File: src/rtl/c3lib_rstseq.sv
// Multi-channel reset synchroniser with ordered, gapped release.
// Channel i is never released before channels 0..i-1; scan mode bypasses all outputs.
module c3lib_rstseq #(
    parameter int unsigned NUM_CH         = 4,
    parameter int unsigned SYNC_STAGES    = 2,
    parameter int unsigned MIN_ASSERT_CYC = 8,
    parameter int unsigned GAP_CYC        = 4
) (
    input  logic              clk,
    input  logic              rst_n,
    input  logic              scan_mode_n,
    input  logic              rst_n_bypass,
    input  logic [NUM_CH-1:0] rst_req_n,
    output logic [NUM_CH-1:0] rst_n_out,
    output logic              seq_done
);

    localparam int unsigned IDX_W   = (NUM_CH > 1) ? $clog2(NUM_CH) : 1;
    localparam int unsigned CNT_MAX = (MIN_ASSERT_CYC > GAP_CYC) ? MIN_ASSERT_CYC : GAP_CYC;
    localparam int unsigned CNT_W   = $clog2(CNT_MAX + 1);

    typedef enum logic [1:0] {
        ST_ASSERT  = 2'd0,
        ST_RELEASE = 2'd1,
        ST_DONE    = 2'd2
    } state_t;

    logic [SYNC_STAGES-1:0][NUM_CH-1:0] sync_q;
    logic [NUM_CH-1:0]                  sync_req_n;
    logic                               req_any;
    logic [IDX_W-1:0]                   req_min;

    state_t            state_q, state_d;
    logic [IDX_W-1:0]  idx_q, idx_d;
    logic [CNT_W-1:0]  cnt_q, cnt_d;
    logic [NUM_CH-1:0] rst_q, rst_d;
    logic              done_q, done_d;
    logic [IDX_W-1:0]  idx_inc;
    logic [IDX_W-1:0]  k;

    assign sync_req_n = sync_q[SYNC_STAGES-1];
    assign req_any    = ~&sync_req_n;

    // Lowest requesting channel wins
    always_comb begin
        req_min = '0;
        for (int i = int'(NUM_CH) - 1; i >= 0; i--) begin
            if (!sync_req_n[i]) req_min = IDX_W'(i);
        end
    end

    // State register and request synchronisers
    always_ff @(posedge clk) begin
        if (!rst_n) begin
            sync_q  <= '0;
            state_q <= ST_ASSERT;
            idx_q   <= '0;
            cnt_q   <= '0;
            rst_q   <= '0;
            done_q  <= 1'b0;
        end else begin
            sync_q  <= {sync_q[SYNC_STAGES-2:0], rst_req_n};
            state_q <= state_d;
            idx_q   <= idx_d;
            cnt_q   <= cnt_d;
            rst_q   <= rst_d;
            done_q  <= done_d;
        end
    end

    // Next-state: hold, release, then let any re-request override the release
    always_comb begin
        state_d = state_q;
        idx_d   = idx_q;
        cnt_d   = cnt_q;
        rst_d   = rst_q;
        idx_inc = idx_q + IDX_W'(1);
        k       = req_min;

        case (state_q)
            ST_ASSERT: begin
                if (!req_any) begin
                    if (cnt_q == CNT_W'(MIN_ASSERT_CYC - 1)) begin
                        for (int j = 0; j < int'(NUM_CH); j++) begin
                            if (IDX_W'(j) == idx_q) rst_d[j] = 1'b1;
                        end
                        cnt_d   = '0;
                        state_d = (idx_q == IDX_W'(NUM_CH - 1)) ? ST_DONE : ST_RELEASE;
                    end else begin
                        cnt_d = cnt_q + CNT_W'(1);
                    end
                end
            end
            ST_RELEASE: begin
                if (cnt_q == CNT_W'(GAP_CYC - 1)) begin
                    for (int j = 0; j < int'(NUM_CH); j++) begin
                        if (IDX_W'(j) == idx_inc) rst_d[j] = 1'b1;
                    end
                    idx_d   = idx_inc;
                    cnt_d   = '0;
                    state_d = (idx_inc == IDX_W'(NUM_CH - 1)) ? ST_DONE : ST_RELEASE;
                end else begin
                    cnt_d = cnt_q + CNT_W'(1);
                end
            end
            ST_DONE: begin
                state_d = ST_DONE;
            end
            default: begin
                state_d = ST_ASSERT;
            end
        endcase

        if (req_any) begin
            if ((state_q == ST_ASSERT) && (idx_q < req_min)) k = idx_q;
            for (int j = 0; j < int'(NUM_CH); j++) begin
                if (IDX_W'(j) >= k) rst_d[j] = 1'b0;
            end
            idx_d   = k;
            cnt_d   = '0;
            state_d = ST_ASSERT;
        end

        done_d = (state_d == ST_DONE);
    end

    // Scan bypass overrides the registered outputs without touching state
    assign rst_n_out = scan_mode_n ? rst_q  : {NUM_CH{rst_n_bypass}};
    assign seq_done  = scan_mode_n ? done_q : rst_n_bypass;

endmodule

File: config.mk
export PLATFORM = asap7
export DESIGN_NAME = c3lib_rstseq
export DESIGN_NICKNAME = d
export VERILOG_FILES = /design/src/rtl/c3lib_rstseq.sv
export SDC_FILE = /design/constraint.sdc
export NUM_CORES = 1
export LEC_CHECK = 0
export BUFFER_PORTS_ARGS = -buffer_cell BUFx2_ASAP7_75t_R
export CELL_PAD_IN_SITES_DETAIL_PLACEMENT = 0
export CELL_PAD_IN_SITES_GLOBAL_PLACEMENT = 1
export CORE_ASPECT_RATIO = 1.5
export CORE_MARGIN = 0.5
export CORE_UTILIZATION = 45
export CORNER = TC
export DETAILED_ROUTE_END_ITERATION = 8
export PLACE_DENSITY_LB_ADDON = 0.1
export SYNTH_ARGS = -nofsm -noshare
export SYNTH_HDL_FRONTEND = slang
export SYNTH_SLANG_ARGS = --single-unit
File: constraint.sdc
# times in ps, capacitances in fF
create_clock -name clk -period 305 [get_ports clk]
set_input_delay 45.75 -clock clk [delete_from_list [all_inputs] [get_ports clk]]
set_output_delay 45.75 -clock clk [all_outputs]
set_load 2 [all_outputs]
File: asap7_excerpts/config.mk
# Some lines of asap7/config.mk
# A value set with ?= is a default, which the design's own settings replace.
export DONT_USE_CELLS          = *x1p*_ASAP7* *xp*_ASAP7*
export DONT_USE_CELLS          += SDF* ICG*
export PLACE_DENSITY ?= 0.60
export MIN_ROUTING_LAYER       ?= M2
export MIN_CLK_ROUTING_LAYER   ?= M4
export MAX_ROUTING_LAYER       ?= M7
File: asap7_excerpts/tech.lef
# Some lines of asap7/lef/asap7_tech_1x_201209.lef
LAYER M1
  TYPE ROUTING ;
  DIRECTION VERTICAL ;
  PITCH 0.036 ;
  WIDTH 0.018 ;
END M1
LAYER M2
  TYPE ROUTING ;
  DIRECTION HORIZONTAL ;
  WIDTH 0.018 ;
  PITCH 0.045 0.036 ;
END M2
LAYER M3
  TYPE ROUTING ;
  DIRECTION VERTICAL ;
  PITCH 0.036 ;
  WIDTH 0.018 ;
END M3
LAYER M4
  TYPE ROUTING ;
  DIRECTION HORIZONTAL ;
  PITCH 0.048 ;
  WIDTH 0.024 ;
END M4
LAYER M5
  TYPE ROUTING ;
  DIRECTION VERTICAL ;
  PITCH 0.048 ;
  WIDTH 0.024 ;
END M5
LAYER M6
  TYPE ROUTING ;
  DIRECTION HORIZONTAL ;
  PITCH 0.064 ;
  WIDTH 0.032 ;
END M6
LAYER M7
  TYPE ROUTING ;
  DIRECTION VERTICAL ;
  PITCH 0.064 ;
  WIDTH 0.032 ;
  TYPE ROUTING ;
  DIRECTION VERTICAL ;
END M7
# Some lines of asap7/lef/asap7sc7p5t_28_R_1x_220121a.lef
SITE asap7sc7p5t
  CLASS CORE ;
  SIZE 0.054 BY 0.270 ;
END asap7sc7p5t
File: asap7_excerpts/setRC.tcl
# Some lines of asap7/setRC.tcl
# kohm/um and fF/um, for estimates until the routed wires are extracted.
set_layer_rc -layer M2 -resistance 4.62311E-02 -capacitance 1.84542E-01
set_layer_rc -layer M3 -resistance 3.63251E-02 -capacitance 1.53955E-01
set_layer_rc -layer M4 -resistance 2.03083E-02 -capacitance 1.89434E-01
set_layer_rc -layer M5 -resistance 1.93005E-02 -capacitance 1.71593E-01
set_layer_rc -layer M6 -resistance 1.18619E-02 -capacitance 1.76146E-01
set_layer_rc -layer M7 -resistance 1.25311E-02 -capacitance 1.47030E-01
set_wire_rc -signal -resistance 3.23151E-02 -capacitance 1.73323E-01
set_wire_rc -clock -resistance 5.13971E-02 -capacitance 1.44549E-01
File: asap7_excerpts/cells.lib
/* Excerpt of the cell library that the flow read, with its values unchanged. Cells: for some kinds
   of gate, the type with the most total area after synthesis (run 1). Some cells of the worst setup
   path after layout (run 1) are included. Delay tables are given for some arcs of that path, cut to
   the rows and columns near its slews and loads. Units and nominal conditions, the same in each
   file, are given once. Everything else is left out. */
/* asap7/lib/NLDM/asap7sc7p5t_AO_RVT_TT_nldm_211120.lib.gz */
library (asap7sc7p5t_AO_RVT_TT_nldm_211120) {
  delay_model : table_lookup;
  capacitive_load_unit (1,ff);
  leakage_power_unit : "1pW";
  time_unit : "1ps";
  voltage_unit : "1V";
  nom_temperature : 25;
  nom_voltage : 0.7;
  operating_conditions (PVT_0P7V_25C) {
    process : 1;
    temperature : 25;
    voltage : 0.7;
  }
  lu_table_template (delay_template_7x7_x1) {
    variable_1 : input_net_transition;
    variable_2 : total_output_net_capacitance;
  }
  cell (AO21x1_ASAP7_75t_R) {
    area : 0.08748;
    pin (Y) {
      direction : output;
      function : "(A1 * A2) + (B)";
      timing () {
        related_pin : "A1";
        timing_sense : positive_unate;
        timing_type : combinational;
        cell_fall (delay_template_7x7_x1) {
          index_1 ("20, 40");
          index_2 ("0.72, 1.44, 2.88");
          values ( \
            "24.4273, 27.4572, 32.7291", \
            "29.9196, 33.0527, 38.3962" \
          );
        }
      }
    }
    pin (A1) {
      direction : input;
      capacitance : 0.556025;
    }
    pin (A2) {
      direction : input;
      capacitance : 0.57002;
    }
    pin (B) {
      direction : input;
      capacitance : 0.570737;
    }
  }
}
/* asap7/lib/NLDM/asap7sc7p5t_INVBUF_RVT_TT_nldm_220122.lib.gz */
library (asap7sc7p5t_INVBUF_RVT_TT_nldm_211120) {
  lu_table_template (delay_template_7x7_x1) {
    variable_1 : input_net_transition;
    variable_2 : total_output_net_capacitance;
  }
  cell (BUFx2_ASAP7_75t_R) {
    area : 0.0729;
    pin (Y) {
      direction : output;
      function : "A";
      timing () {
        related_pin : "A";
        timing_sense : positive_unate;
        timing_type : combinational;
        cell_fall (delay_template_7x7_x1) {
          index_1 ("5, 10");
          index_2 ("1.44, 2.88, 5.76");
          values ( \
            "18.469, 21.5177, 26.7805", \
            "20.1543, 23.2247, 28.4881" \
          );
        }
      }
    }
    pin (A) {
      direction : input;
      capacitance : 0.534279;
    }
  }
  cell (INVx2_ASAP7_75t_R) {
    area : 0.05832;
    pin (Y) {
      direction : output;
      function : "!A";
      timing () {
        related_pin : "A";
        timing_sense : negative_unate;
        timing_type : combinational;
        cell_fall (delay_template_7x7_x1) {
          index_1 ("40, 80");
          index_2 ("2.88, 5.76, 11.52");
          values ( \
            "17.2747, 24.2315, 34.7631", \
            "22.9061, 32.6405, 46.77" \
          );
        }
      }
    }
    pin (A) {
      direction : input;
      capacitance : 1.19281;
    }
  }
}
/* asap7/lib/NLDM/asap7sc7p5t_OA_RVT_TT_nldm_211120.lib.gz */
library (asap7sc7p5t_OA_RVT_TT_nldm_211120) {
  cell (OA21x2_ASAP7_75t_R) {
    area : 0.10206;
    leakage_power () {
      value : 177.822;
    }
    pin (Y) {
      direction : output;
      function : "(A1 * B) + (A2 * B)";
    }
    pin (A1) {
      direction : input;
      capacitance : 0.554684;
    }
    pin (A2) {
      direction : input;
      capacitance : 0.584891;
    }
    pin (B) {
      direction : input;
      capacitance : 0.572654;
    }
  }
}
/* asap7/lib/NLDM/asap7sc7p5t_SEQ_RVT_TT_nldm_220123.lib */
library (asap7sc7p5t_SEQ_RVT_TT_nldm_220123) {
  lu_table_template (delay_template_7x7) {
    variable_1 : input_net_transition;
    variable_2 : total_output_net_capacitance;
  }
  cell (DFFHQNx1_ASAP7_75t_R) {
    area : 0.2916;
    leakage_power () {
      value : 229.737;
    }
    pin (QN) {
      direction : output;
      function : "IQN";
      timing () {
        related_pin : "CLK";
        timing_sense : non_unate;
        timing_type : rising_edge;
        cell_rise (delay_template_7x7) {
          index_1 ("20, 40");
          index_2 ("5.76, 11.52");
          values ( \
            "77.9935, 101.628", \
            "83.3979, 107.046" \
          );
        }
      }
    }
    pin (CLK) {
      direction : input;
      capacitance : 0.474736;
    }
    pin (D) {
      direction : input;
      capacitance : 0.558822;
    }
    ff (IQN,IQNN) {
      clocked_on : "CLK";
      next_state : "!D";
    }
  }
}
/* asap7/lib/NLDM/asap7sc7p5t_SIMPLE_RVT_TT_nldm_211120.lib.gz */
library (asap7sc7p5t_SIMPLE_RVT_TT_nldm_211120) {
  cell (AND2x2_ASAP7_75t_R) {
    area : 0.08748;
    leakage_power () {
      value : 149.786;
    }
    pin (Y) {
      direction : output;
      function : "(A * B)";
    }
    pin (A) {
      direction : input;
      capacitance : 0.483326;
    }
    pin (B) {
      direction : input;
      capacitance : 0.526322;
    }
  }
}
Word-level counts from Yosys, hierarchy flattened

Cells that the tools add are included.

Equality and inequality tests: 20
Reduce and logical (&&, ||, !) cells: 9
Multiplexer cells: 36
$mul: 0
Shift operators: 0
Bitwise operators: 0
Add/sub/neg operators: 2
$lt $le $gt $ge: 4
Div/mod/pow operators: 0

Operators with widths:

| kind                | number |
|---|---|
| $mux 2              | 14 |
| $mux 4              | 6 |
| $pmux 4 s2          | 2 |
| $mux 1              | 12 |
| $ne 2x2->1 const B  | 5 |
| $eq 2x2->1 const A  | 4 |
| $eq 2x2->1 const B  | 4 |
| $logic_not 2->1     | 3 |
| $pmux 2 s3          | 1 |
| $reduce_and 6->1    | 1 |
| $reduce_and 5->1    | 1 |
| $add 4x1->4 const B | 1 |
| $eq 1x2->1 const A  | 2 |
| $eq 4x2->1 const B  | 1 |
| $eq 4x3->1 const B  | 1 |
| $ge 1x2->1 const A  | 2 |
| $ne 2x1->1 const B  | 2 |
| $reduce_and 4->1    | 1 |
| $mux 3              | 1 |
| $add 2x1->2 const B | 1 |
| $eq 2x1->1 const B  | 1 |
| $ge 2x2->1 const A  | 1 |
| $lt 2x2->1          | 1 |
| $reduce_and 2->1    | 1 |
| other kinds (2)     | 2 |

Flip-flop bits (word level): 21
Input port bits: 8
Bits in writable memories: 0
ROM bits: 0
Latch bits: 0
Word-level logic and storage cells: 79
Output and inout bits: 5
Memories kept: 0

Longest topological paths before layout

Gate-level depths: netlist (run 1).

Word-level depth: 11
Gate-level depth with buffers: 6
Depth with buffers taken out: 5

Least setup slack after synthesis (run 1)

No wires, ideal clock.

Path kind: reg-to-reg
From: reg cnt_q[0]
To: reg idx_q[1]
Data required time: 298.2 ps
Buffers on the path: 0
Stages on the path, launching flop included: 6
Arrival time: 230.3 ps
Library setup time: 6.8 ps
Period minus slack after synthesis: 237.0 ps
Setup slack: 68.0 ps
Path through: DFFHQNx1 OR2x2 OR4x2 OR3x1 AO21x1 OA211x2

Word-level cells in the longest chain between the ends: 3

Ends and longest elaborated chain:

| element                           | RTL line | text |
|---|---|---|
| start, declared                   | 35       | `logic [CNT_W-1:0] cnt_q, cnt_d;` |
| start signal, assigned            | 65       | `cnt_q <= cnt_d;` |
| $eq 4x2->1                        | 95       | `if (cnt_q == CNT_W'(GAP_CYC - 1)) begin` |
| $ne 2x1->1 (no source line)       | -        |  |
| $reduce_and 2->1 (no source line) | -        |  |
| end signal, assigned              | 64       | `idx_q <= idx_d;` |
| end, declared                     | 34       | `logic [IDX_W-1:0] idx_q, idx_d;` |

No other way between the ends.
A chain may end at the register's enable or synchronous reset.

The excerpt's cells in the synthesized netlist (run 1)

Cells by type:

| cell             | number | area of all instances (µm²) |
|---|---|---|
| DFFHQNx1         | 20     | 5.832 |
| AND2x2           | 14     | 1.225 |
| OA21x2           | 9      | 0.919 |
| AO21x1           | 8      | 0.700 |
| BUFx2            | 2      | 0.146 |
| INVx2            | 1      | 0.058 |
| other types (22) | 72     | 6.517 |
| all cells        | 126    | 15.396 |

Slew, load and delay along the final worst setup path (run 1)

Loads are pin plus wire capacitance. Wire resistance can move a delay away from a plain table lookup.

Path kind: reg-to-output
Clock arrival at the launching flip-flop: 46.7 ps

Arcs:

| cell     | pins      | edge in and out | wire delay to the input (ps) | input slew (ps) | fanout | load (fF) | arc delay (ps) | output arrival (ps) |
|---|---|---|---|---|---|---|---|---|
| DFFHQNx1 | CLK to QN | rise to rise    | 0.0                          | 35.1            | 10     | 7.40      | 88.4           | 135.1 |
| INVx2    | A to Y    | rise to fall    | 0.9                          | 77.2            | 6      | 4.70      | 28.4           | 164.5 |
| AO21x1   | A1 to Y   | fall to fall    | 0.1                          | 35.2            | 1      | 0.57      | 28.0           | 192.6 |
| BUFx2    | A to Y    | fall to fall    | 0.0                          | 9.4             | 1      | 2.15      | 21.4           | 214.0 |

Arrival time: 214.1 ps
Data required time: 259.2 ps
Setup slack: 45.1 ps

==> reports/results.ini, run 1 <==
[outcome]
status=finished clean

[timing]
rsz0062_at_grt=false
worst_pin_slew_ps=77.2
slew_headroom_pct=75.9
slew_violations=0
hold_violations=0
max_freq_mhz=3850
setup_ws_ps=45.1
finClkSkew_ps=3.90
min_period_over_period_pct=85.2
period_needed_ps=260
fin_tns_setup_ps=0
setup_violations=0

[critical_path]
critical_path.cell_chain=INVx2, AO21x1, BUFx2
startpoint_type=flip-flop
worstPathRequired_ps=259
path_max_fanout=10
r2r_end=idx_q[1]$_SDFFE_PN0P_
slowest_stage=DFFHQNx1
rrSetupSlack_ps=46
arrival_ps=214
reg2regPathDepth=5
r2r_start=state_q[1]$_SDFF_PN0_
critPathKind=reg -> out
end_kind=primary output
crit_path_max_incr_delay_ps=88

[global_route]
grt_max_degree=16
grt.overflow.total=0
grt_pass1_wl_um=418
grt_pass1_vias=1049
grtUsageTotal_pct=6.95

[synth]
syn_inst=126
async_flop_share_pct=0
synthTopCellsByArea=DFFHQNx1 38%, AND2x2 8.0%, OA21x2 6.0%
ys_warn_count=1
synth_top_area_share_pct=37.9
synth_top_flop_cell=DFFHQNx1
syn_area_per_cell_um2=0.122
ys_seq_area_share_pct=37.9
yosysTopAreaCell=DFFHQNx1
syn-cell-area_um2=15.4
synth_nets=134
ys_seq_elements=20
ys_types=28

[min_path]
hold_path.class=in -> reg
min_path_cells=2
hold_path_end=sync_q[2]$_SDFF_PN0_
hold_start=rst_req_n[2]

[floorplan]
die_h_um=8.16
num_io_pins=13
core_area_um2=33.0
die_area_um2=47.1
placementRows=26
initial_core_util_pct=46.7
fp.dieW_um=5.78

[pwr]
power_density_nw_per_um2=7200
internal-power_mw=0.0987
p_clk_share_pct=31.5
peakVddDrop_v=0.00190
p_comb_share_pct=6.7
switching_share_pct=22.7
power.switching_mw=0.0290
power_frac_seq_pct=61.8
power_leakage_nw=16.0

[finish]
drive_gt1_share_pct=38.4
fin_util_pct=53.8
nets=147
area_growth_syn_to_layout_pct=15.3
diodes=0
fillers=186

[routing]
num_vias=1049
wl_per_cell_um=1.28
wl_um=244
drt_iter0_markers=13
antenna_left=0
via_per_inst=5.52
drc=0
firstDrtPassIters=4

[placement]
place_hpwl_um=199
gp_congestion=0.500
pre_cts_ws_ps=48.5
port_buffers=12

[clock_tree]
cts_tree=built
root_buffer=BUFx2
cts_made_buffers=3
clkSlewWorstSetupHoldPaths_ps=35
cts.sinks=20
h-tree-depth=1
cts_hold_buf=0
cts.path.max_buffers=2
clock_latency_ps=47
post_cts_resized=0
cts_setup_buffers=0

[flow_run]
cap_viol_max_count=0

==> per-layer routing <==
layer / vias up / GRT usage [%] / routed length, um
M3: 36 / 16.2 / 137
M4: 8 / 1.95 / 16
M7: - / 0 / 0
M5: 0 / 2.35 / 5
M1: 455 / - / -
M6: 0 / 0 / 0
M2: 550 / 12.7 / 84
==> placed cells by master, fill, tap and decap left out, drive strengths merged <==
cell,count
DFFHQN,20
INV,19
BUF,17
AND2,14
OA21,9
AO21,8
NAND2,7
OR3,7
OA211,7
NOR2,6
AND3,6
AND4,4
AOI22,3
OR2,1
AND5,1
OR4,1
OAI22,1
NAND3,1
OAI21,1
XNOR2,1
OA222,1
OR5,1
AO221,1
AOI21,1
==> kinds of logic (layout without fill, tap and decap cells) <==
group / count (synthesis) / after routing / share of synthesized area (%)
and+or+nand+nor: 49 / 49 / 29.4
AOI/OAI and AO/OA: 32 / 32 / 23.2
buffers and inverters: 24 / 36 / 8.52
DFF: 20 / 20 / 37.9
xor gates and xnor gates: 1 / 1 / 1.04
==> metrics by stage <==
| step | area, um^2 | hold slack (ps) | power, mW | cells |
|---|---|---|---|---|
| floorplan | 15.4 | 51.8 | 0.0877 | 126 |
| global placement | 17.4 | 53.4 | 0.0910 | 186 |
| detailed placement | 17.4 | 53.5 | 0.0911 | 186 |
| CTS | 17.7 | 10.5 | 0.129 | 190 |
| global route | 17.7 | 8.23 | 0.131 | 190 |
| finish | 17.7 | 11.2 | 0.128 | 190 |
==> power groups by stage <==
| stage | clock, mW | sequential, mW | combinational, mW |
|---|---|---|---|
| 6_report | 0.0402 | 0.0789 | 0.00862 |
| 4_1_cts | 0.0410 | 0.0789 | 0.00872 |
| 3_3_place_gp | 0 | 0.0823 | 0.00867 |
| 2_1_floorplan | 0 | 0.0823 | 0.00541 |
| 5_1_grt | 0.0429 | 0.0790 | 0.00913 |
| 3_5_place_dp | 0 | 0.0824 | 0.00871 |
==> how the worst max path moves through the flow <==
stage                                     start                     to  slack (ps)
final                     state_q[1]$_SDFF_PN0_               seq_done          45
after global routing      state_q[1]$_SDFF_PN0_               seq_done          34
after CTS                 state_q[1]$_SDFF_PN0_               seq_done          45
after detailed placement  state_q[1]$_SDFF_PN0_  idx_q[1]$_SDFFE_PN0P_          48
after global placement    state_q[1]$_SDFF_PN0_  idx_q[1]$_SDFFE_PN0P_          54
after floorplan           cnt_q[0]$_SDFFE_PN0P_  idx_q[1]$_SDFFE_PN0P_          68
==> sequential cells by signal, summed over array words and instances (netlist names) <==
signal	cells
state_q	2
sync_req_n	4
sync_q	4
cnt_q	4
idx_q	2
rst_q	4
==> synth_stat cells, types with 2 or more instances <==
library cell  count
AND3x1            6
OA211x2           7
BUFx4f            2
OA21x2            9
NAND2x1           7
AO21x1            8
AND2x2           14
NOR2x1            6
OR3x1             7
DFFHQNx1         20
AOI22x1           3
BUFx2             2
AND4x1            3
INVx1            18
==> critical path, delay by kind of cell, from the launching register on <==
kind,cells,cell delay [ps]
buffers and inverters,2,50
AO/OA/AOI/OAI,1,28
flip-flops,1,88
==> cell type report <==
type                            count  area [um^2]  area share, %
Tap cell                           52         1.52           8.55
Sequential cell                    20         5.83           32.9
Timing Repair Buffer               13        0.962           5.42
Clock buffer                        4        0.335           1.89
Multi-Input combinational cell     82         8.25           46.5
Inverter                           19        0.846           4.77
(Power assumes the default switching activity.)
==> run 2, diff against run 1 <==
CTS_CLUSTER_DIAMETER = 15   (was unset)
PLACE_DENSITY = 0.9   (was unset)
PLACE_DENSITY_LB_ADDON = unset   (was 0.1)
==> run 2 against run 1 <==
Net effect:
- worst setup slack better by 1.2 ps
- sequential share of layout area is 0.081 points higher
- via count is 1.6% higher
- maximum frequency is 0.45% higher
- clock power is 8.5% lower
- critical path type unchanged
- largest cell class unchanged
- largest power group unchanged
==> reports/results.ini, run 2 (synthesis results as in run 1) <==
[floorplan]
num_io_pins=13
die_h_um=8.16
initial_core_util_pct=46.7
core_area_um2=33.0
placementRows=26
fp.dieW_um=5.78
die_area_um2=47.1

[min_path]
hold_path.class=in -> reg

[critical_path]
critical_path.cell_chain=INVx2, AO21x1, BUFx2
critPathKind=reg -> out
cp_num_buf_inv=2
startpoint_type=flip-flop
end_kind=primary output
arrival_ps=213
crit_path_max_incr_delay_ps=88
path_max_fanout=10
worstPathRequired_ps=259
slowest_stage=DFFHQNx1
critPathTopFamily=flip-flops

[clock_tree]
cts_hold_buf=0
cts_tree=built
cts.sinks=20
clock_latency_ps=48
root_buffer=BUFx2
cts.path.max_buffers=2
h-tree-depth=1
cts_setup_buffers=0
cts_made_buffers=3
post_cts_resized=0
clkSlewWorstSetupHoldPaths_ps=38

[pwr]
p_comb_share_pct=7.0
power.switching_mw=0.0302
p_clk_share_pct=29.6
peakVddDrop_v=0.00193
internal-power_mw=0.0941
power_leakage_nw=16.0
total_power_mw=0.124
switching_share_pct=24.3
power_frac_seq_pct=63.5
power_density_nw_per_um2=7030

[global_route]
grt_pass1_vias=1040
grt_pass1_wl_um=436
grtUsageTotal_pct=7.35
grt_max_degree=16
grt.overflow.total=0

[routing]
drt_iter0_markers=15
drc=0
wl_per_cell_um=1.36
via_per_inst=5.61
antenna_left=0
num_vias=1066
firstDrtPassIters=4
wl_um=258

[placement]
gp_congestion=0.496
place_hpwl_um=209
port_buffers=12

[finish]
fillers=196
drive_gt1_share_pct=38.4
layout_commonest_cell=DFFHQNx1
multi_input_area_um2=8.25
area_growth_syn_to_layout_pct=15.0
layout_common_cells=20 x DFFHQNx1, 18 x INVx1, 15 x BUFx2, 14 x AND2x2, 9 x OA21x2
diodes=0
register_area_um2=5.83
nets=147

[timing]
slew_headroom_pct=75.1
rsz0062_at_grt=false
worst_pin_slew_ps=79.5
min_period_over_period_pct=84.8
hold_violations=0
hold_slack_ps=9.24
max_freq_mhz=3870
finClkSkew_ps=5.22
slew_violations=0
fin_tns_setup_ps=0
setup_violations=0
period_needed_ps=259

[flow_run]
cap_viol_max_count=0

[outcome]
status=finished clean

==> run 2: worst reg2reg max path, delay by kind of cell, from the launching register on <==
family          cells  stage delay, ps
compound gates      2              54
simple gates        2              89
buf+inv             1              29
flops               1              88
==> run 2: power by group through the flow <==
| stage | combinational (mW) | clock, mW | sequential, mW |
|---|---|---|---|
| detailed placement | 0.00871 | 0 | 0.0824 |
| CTS | 0.00872 | 0.0376 | 0.0789 |
| floorplan | 0.00541 | 0 | 0.0823 |
| finish | 0.00866 | 0.0368 | 0.0789 |
| global route | 0.00918 | 0.0397 | 0.0789 |
| global placement | 0.00858 | 0 | 0.0823 |
==> run 2: routing by layer <==
layer,part of all wire (%),wire length [um],up-vias,track usage (%)
M3,59,151,35,18.0
M1,-,-,455,-
M6,0,0,0,0
M4,5.0,13,7,1.69
M7,0,0,-,0
M5,2.3,6,0,3.25
M2,33,85,569,11.9
==> run 2: metrics by stage <==
stage	cell area [um^2]	worst slack, ps	utilization (%)	std cells
CTS	17.7	46.1	53.7	190
floorplan	15.4	68.0	-	126
global placement	17.4	54.2	52.8	186
global route	17.7	37.6	53.7	190
finish	17.7	46.3	53.7	190
detailed placement	17.4	50.9	52.8	186
==> run 2: worst paths after layout <==
path	endpoint	start	cells after the start	slack, ps
worst min-delay path	sync_q[2]$_SDFF_PN0_	rst_req_n[2]	2	9
worst max register to register	idx_q[1]$_SDFFE_PN0P_	state_q[1]$_SDFF_PN0_	5	47
worst min register to register	rst_q[3]$_SDFFE_PN0P_	rst_q[3]$_SDFFE_PN0P_	1	52
worst max-delay path	seq_done	state_q[1]$_SDFF_PN0_	3	46
==> run 2: area by class of cell <==
type / count / area share, %
sequential: 20 / 32.9
timing repair buffer: 13 / 5.44
multi-input combinational: 82 / 46.6
inverter: 19 / 4.78
clock buffer: 3 / 1.24
tap: 52 / 8.57
clock inverter: 1 / 0.412
==> run 3, diff against run 2 <==
clock period = 240 ps   (was 305 ps; I/O delays follow)
==> run 3 against run 2 <==
Net effect:
- clock-buffer cell count unchanged
- highest routed layer unchanged
- final area rose by 9.9%
- critical path type is now reg -> reg
- first-iteration DRC count rose by 27%
- largest cell class unchanged
- die area did not move
- final cell count up 8.9%
- combinational power rose by 43%
- non-clock buffer count is 17 higher
- critical endpoint is now idx_q[1]$_SDFFE_PN0P_
==> reports/results.ini, run 3 (synthesis results as in run 1) <==
[pwr]
power_density_nw_per_um2=8210
power.switching_mw=0.0388
p_clk_share_pct=29.4
power_frac_seq_pct=62.8
p_comb_share_pct=7.8
internal-power_mw=0.121
switching_share_pct=24.3
peakVddDrop_v=0.00238
power_leakage_nw=19.4
total_power_mw=0.160

[floorplan]
core_area_um2=33.0
die_h_um=8.16
num_io_pins=13
placementRows=26
initial_core_util_pct=46.7
die_area_um2=47.1
fp.dieW_um=5.78

[global_route]
grt_max_degree=15
grtUsageTotal_pct=7.50
grt_pass1_wl_um=453
grt_pass1_vias=1124
grt.overflow.total=0

[critical_path]
path_max_fanout=4
startpoint_type=flip-flop
r2r_end=idx_q[1]$_SDFFE_PN0P_
end_kind=flip-flop
rrSetupSlack_ps=1
reg2regPathDepth=5
worstPathRequired_ps=287
critPathKind=reg -> reg
r2r_start=cnt_q[0]$_SDFFE_PN0P_
arrival_ps=286

[routing]
drc=0
via_per_inst=5.58
wl_per_cell_um=1.31
drt_iter0_markers=19
firstDrtPassIters=2
antenna_left=0
num_vias=1156
wl_um=272

[placement]
dp_cells=193
place_hpwl_um=213
gp_congestion=0.483
pre_cts_ws_ps=-0.895
port_buffers=12

[min_path]
hold_path.class=in -> reg
min_path_cells=3
hold_start=rst_req_n[1]
hold_path_end=sync_q[1]$_SDFF_PN0_

[timing]
fin_tns_setup_ps=0
setup_violations=0
slew_violations=0
hold_violations=0
max_freq_mhz=4190
min_period_over_period_pct=99.5
period_needed_ps=239
hold_slack_ps=17.3
slew_headroom_pct=82.8
finClkSkew_ps=4.14
rsz0062_at_grt=false
worst_pin_slew_ps=54.9
setup_ws_ps=1.16

[finish]
drive_gt1_share_pct=47.1
nets=164
fin_cells=207
diodes=0
layout_common_cells=19 x BUFx2, 18 x INVx1, 18 x DFFHQNx1, 14 x AND2x2, 12 x BUFx3
layout_commonest_cell=BUFx2
area_growth_syn_to_layout_pct=26.3

[clock_tree]
cts.path.max_buffers=2
h-tree-depth=1
cts.sinks=20
cts_made_buffers=3
cts_tree=built
root_buffer=BUFx2
clock_latency_ps=48
clkSlewWorstSetupHoldPaths_ps=37

[outcome]
status=finished clean

[flow_run]
cap_viol_max_count=0

==> run 3: final cells by class <==
class                   count  area, um^2
clock buffers               3       0.219
clock inverters             1      0.0729
fillers                   190        13.5
inverters                  19       0.846
multi-input cells          82        8.43
flip-flops and latches     20        5.86
well taps                  52        1.52
repair buffers             30        2.51
==> run 3: worst max-delay path by stage <==
stage                          startpoint                    end  cells past startpoint
finish              cnt_q[0]$_SDFFE_PN0P_  idx_q[1]$_SDFFE_PN0P_                      5
global route        state_q[1]$_SDFF_PN0_               seq_done                      4
CTS                 state_q[1]$_SDFF_PN0_               seq_done                      4
detailed placement  cnt_q[0]$_SDFFE_PN0P_  idx_q[1]$_SDFFE_PN0P_                      5
global placement    cnt_q[0]$_SDFFE_PN0P_  idx_q[1]$_SDFFE_PN0P_                      5
floorplan           cnt_q[0]$_SDFFE_PN0P_  idx_q[1]$_SDFFE_PN0P_                      5
==> run 3: through the flow <==
stage,cell area (um^2),utilization (%)
CTS,18.7,56.8
global placement,18.0,54.6
detailed placement,18.0,54.6
global route,19.4,59.0
finish,19.4,59.0
floorplan,15.4,-
==> run 3: layer usage <==
metal	up-vias	track usage (%)	wire length [um]
M4	10	1.60	15
M3	37	17.9	160
M5	0	2.98	7
M1	489	-	-
M2	620	13.2	89
M7	-	0	0
M6	0	0	0
==> run 3: critical path: stages (launching register included) <==
cell and delay (ps):
DFFHQNx1 69, OR2x2 32, OR4x2 48, OR3x1 32, AO21x1 20, OA211x2 34
==> run 3: power groups by stage <==
stage	combinational [mW]	clock (mW)	sequential (mW)
final	0.0124	0.0469	0.100
after global routing	0.0132	0.0500	0.100
after CTS	0.0115	0.0473	0.100
after detailed placement	0.0115	0	0.105
after global placement	0.0113	0	0.105
after floorplan	0.00688	0	0.105
==> run 3: timing repair <==
action	4_1_cts	5_1_grt
endpoints found under the setup margin	2	3
pin swaps	2	1
gates resized for setup	1	4
hold buffers	0	4
setup buffers	4	2
hold endpoints to repair	0	4
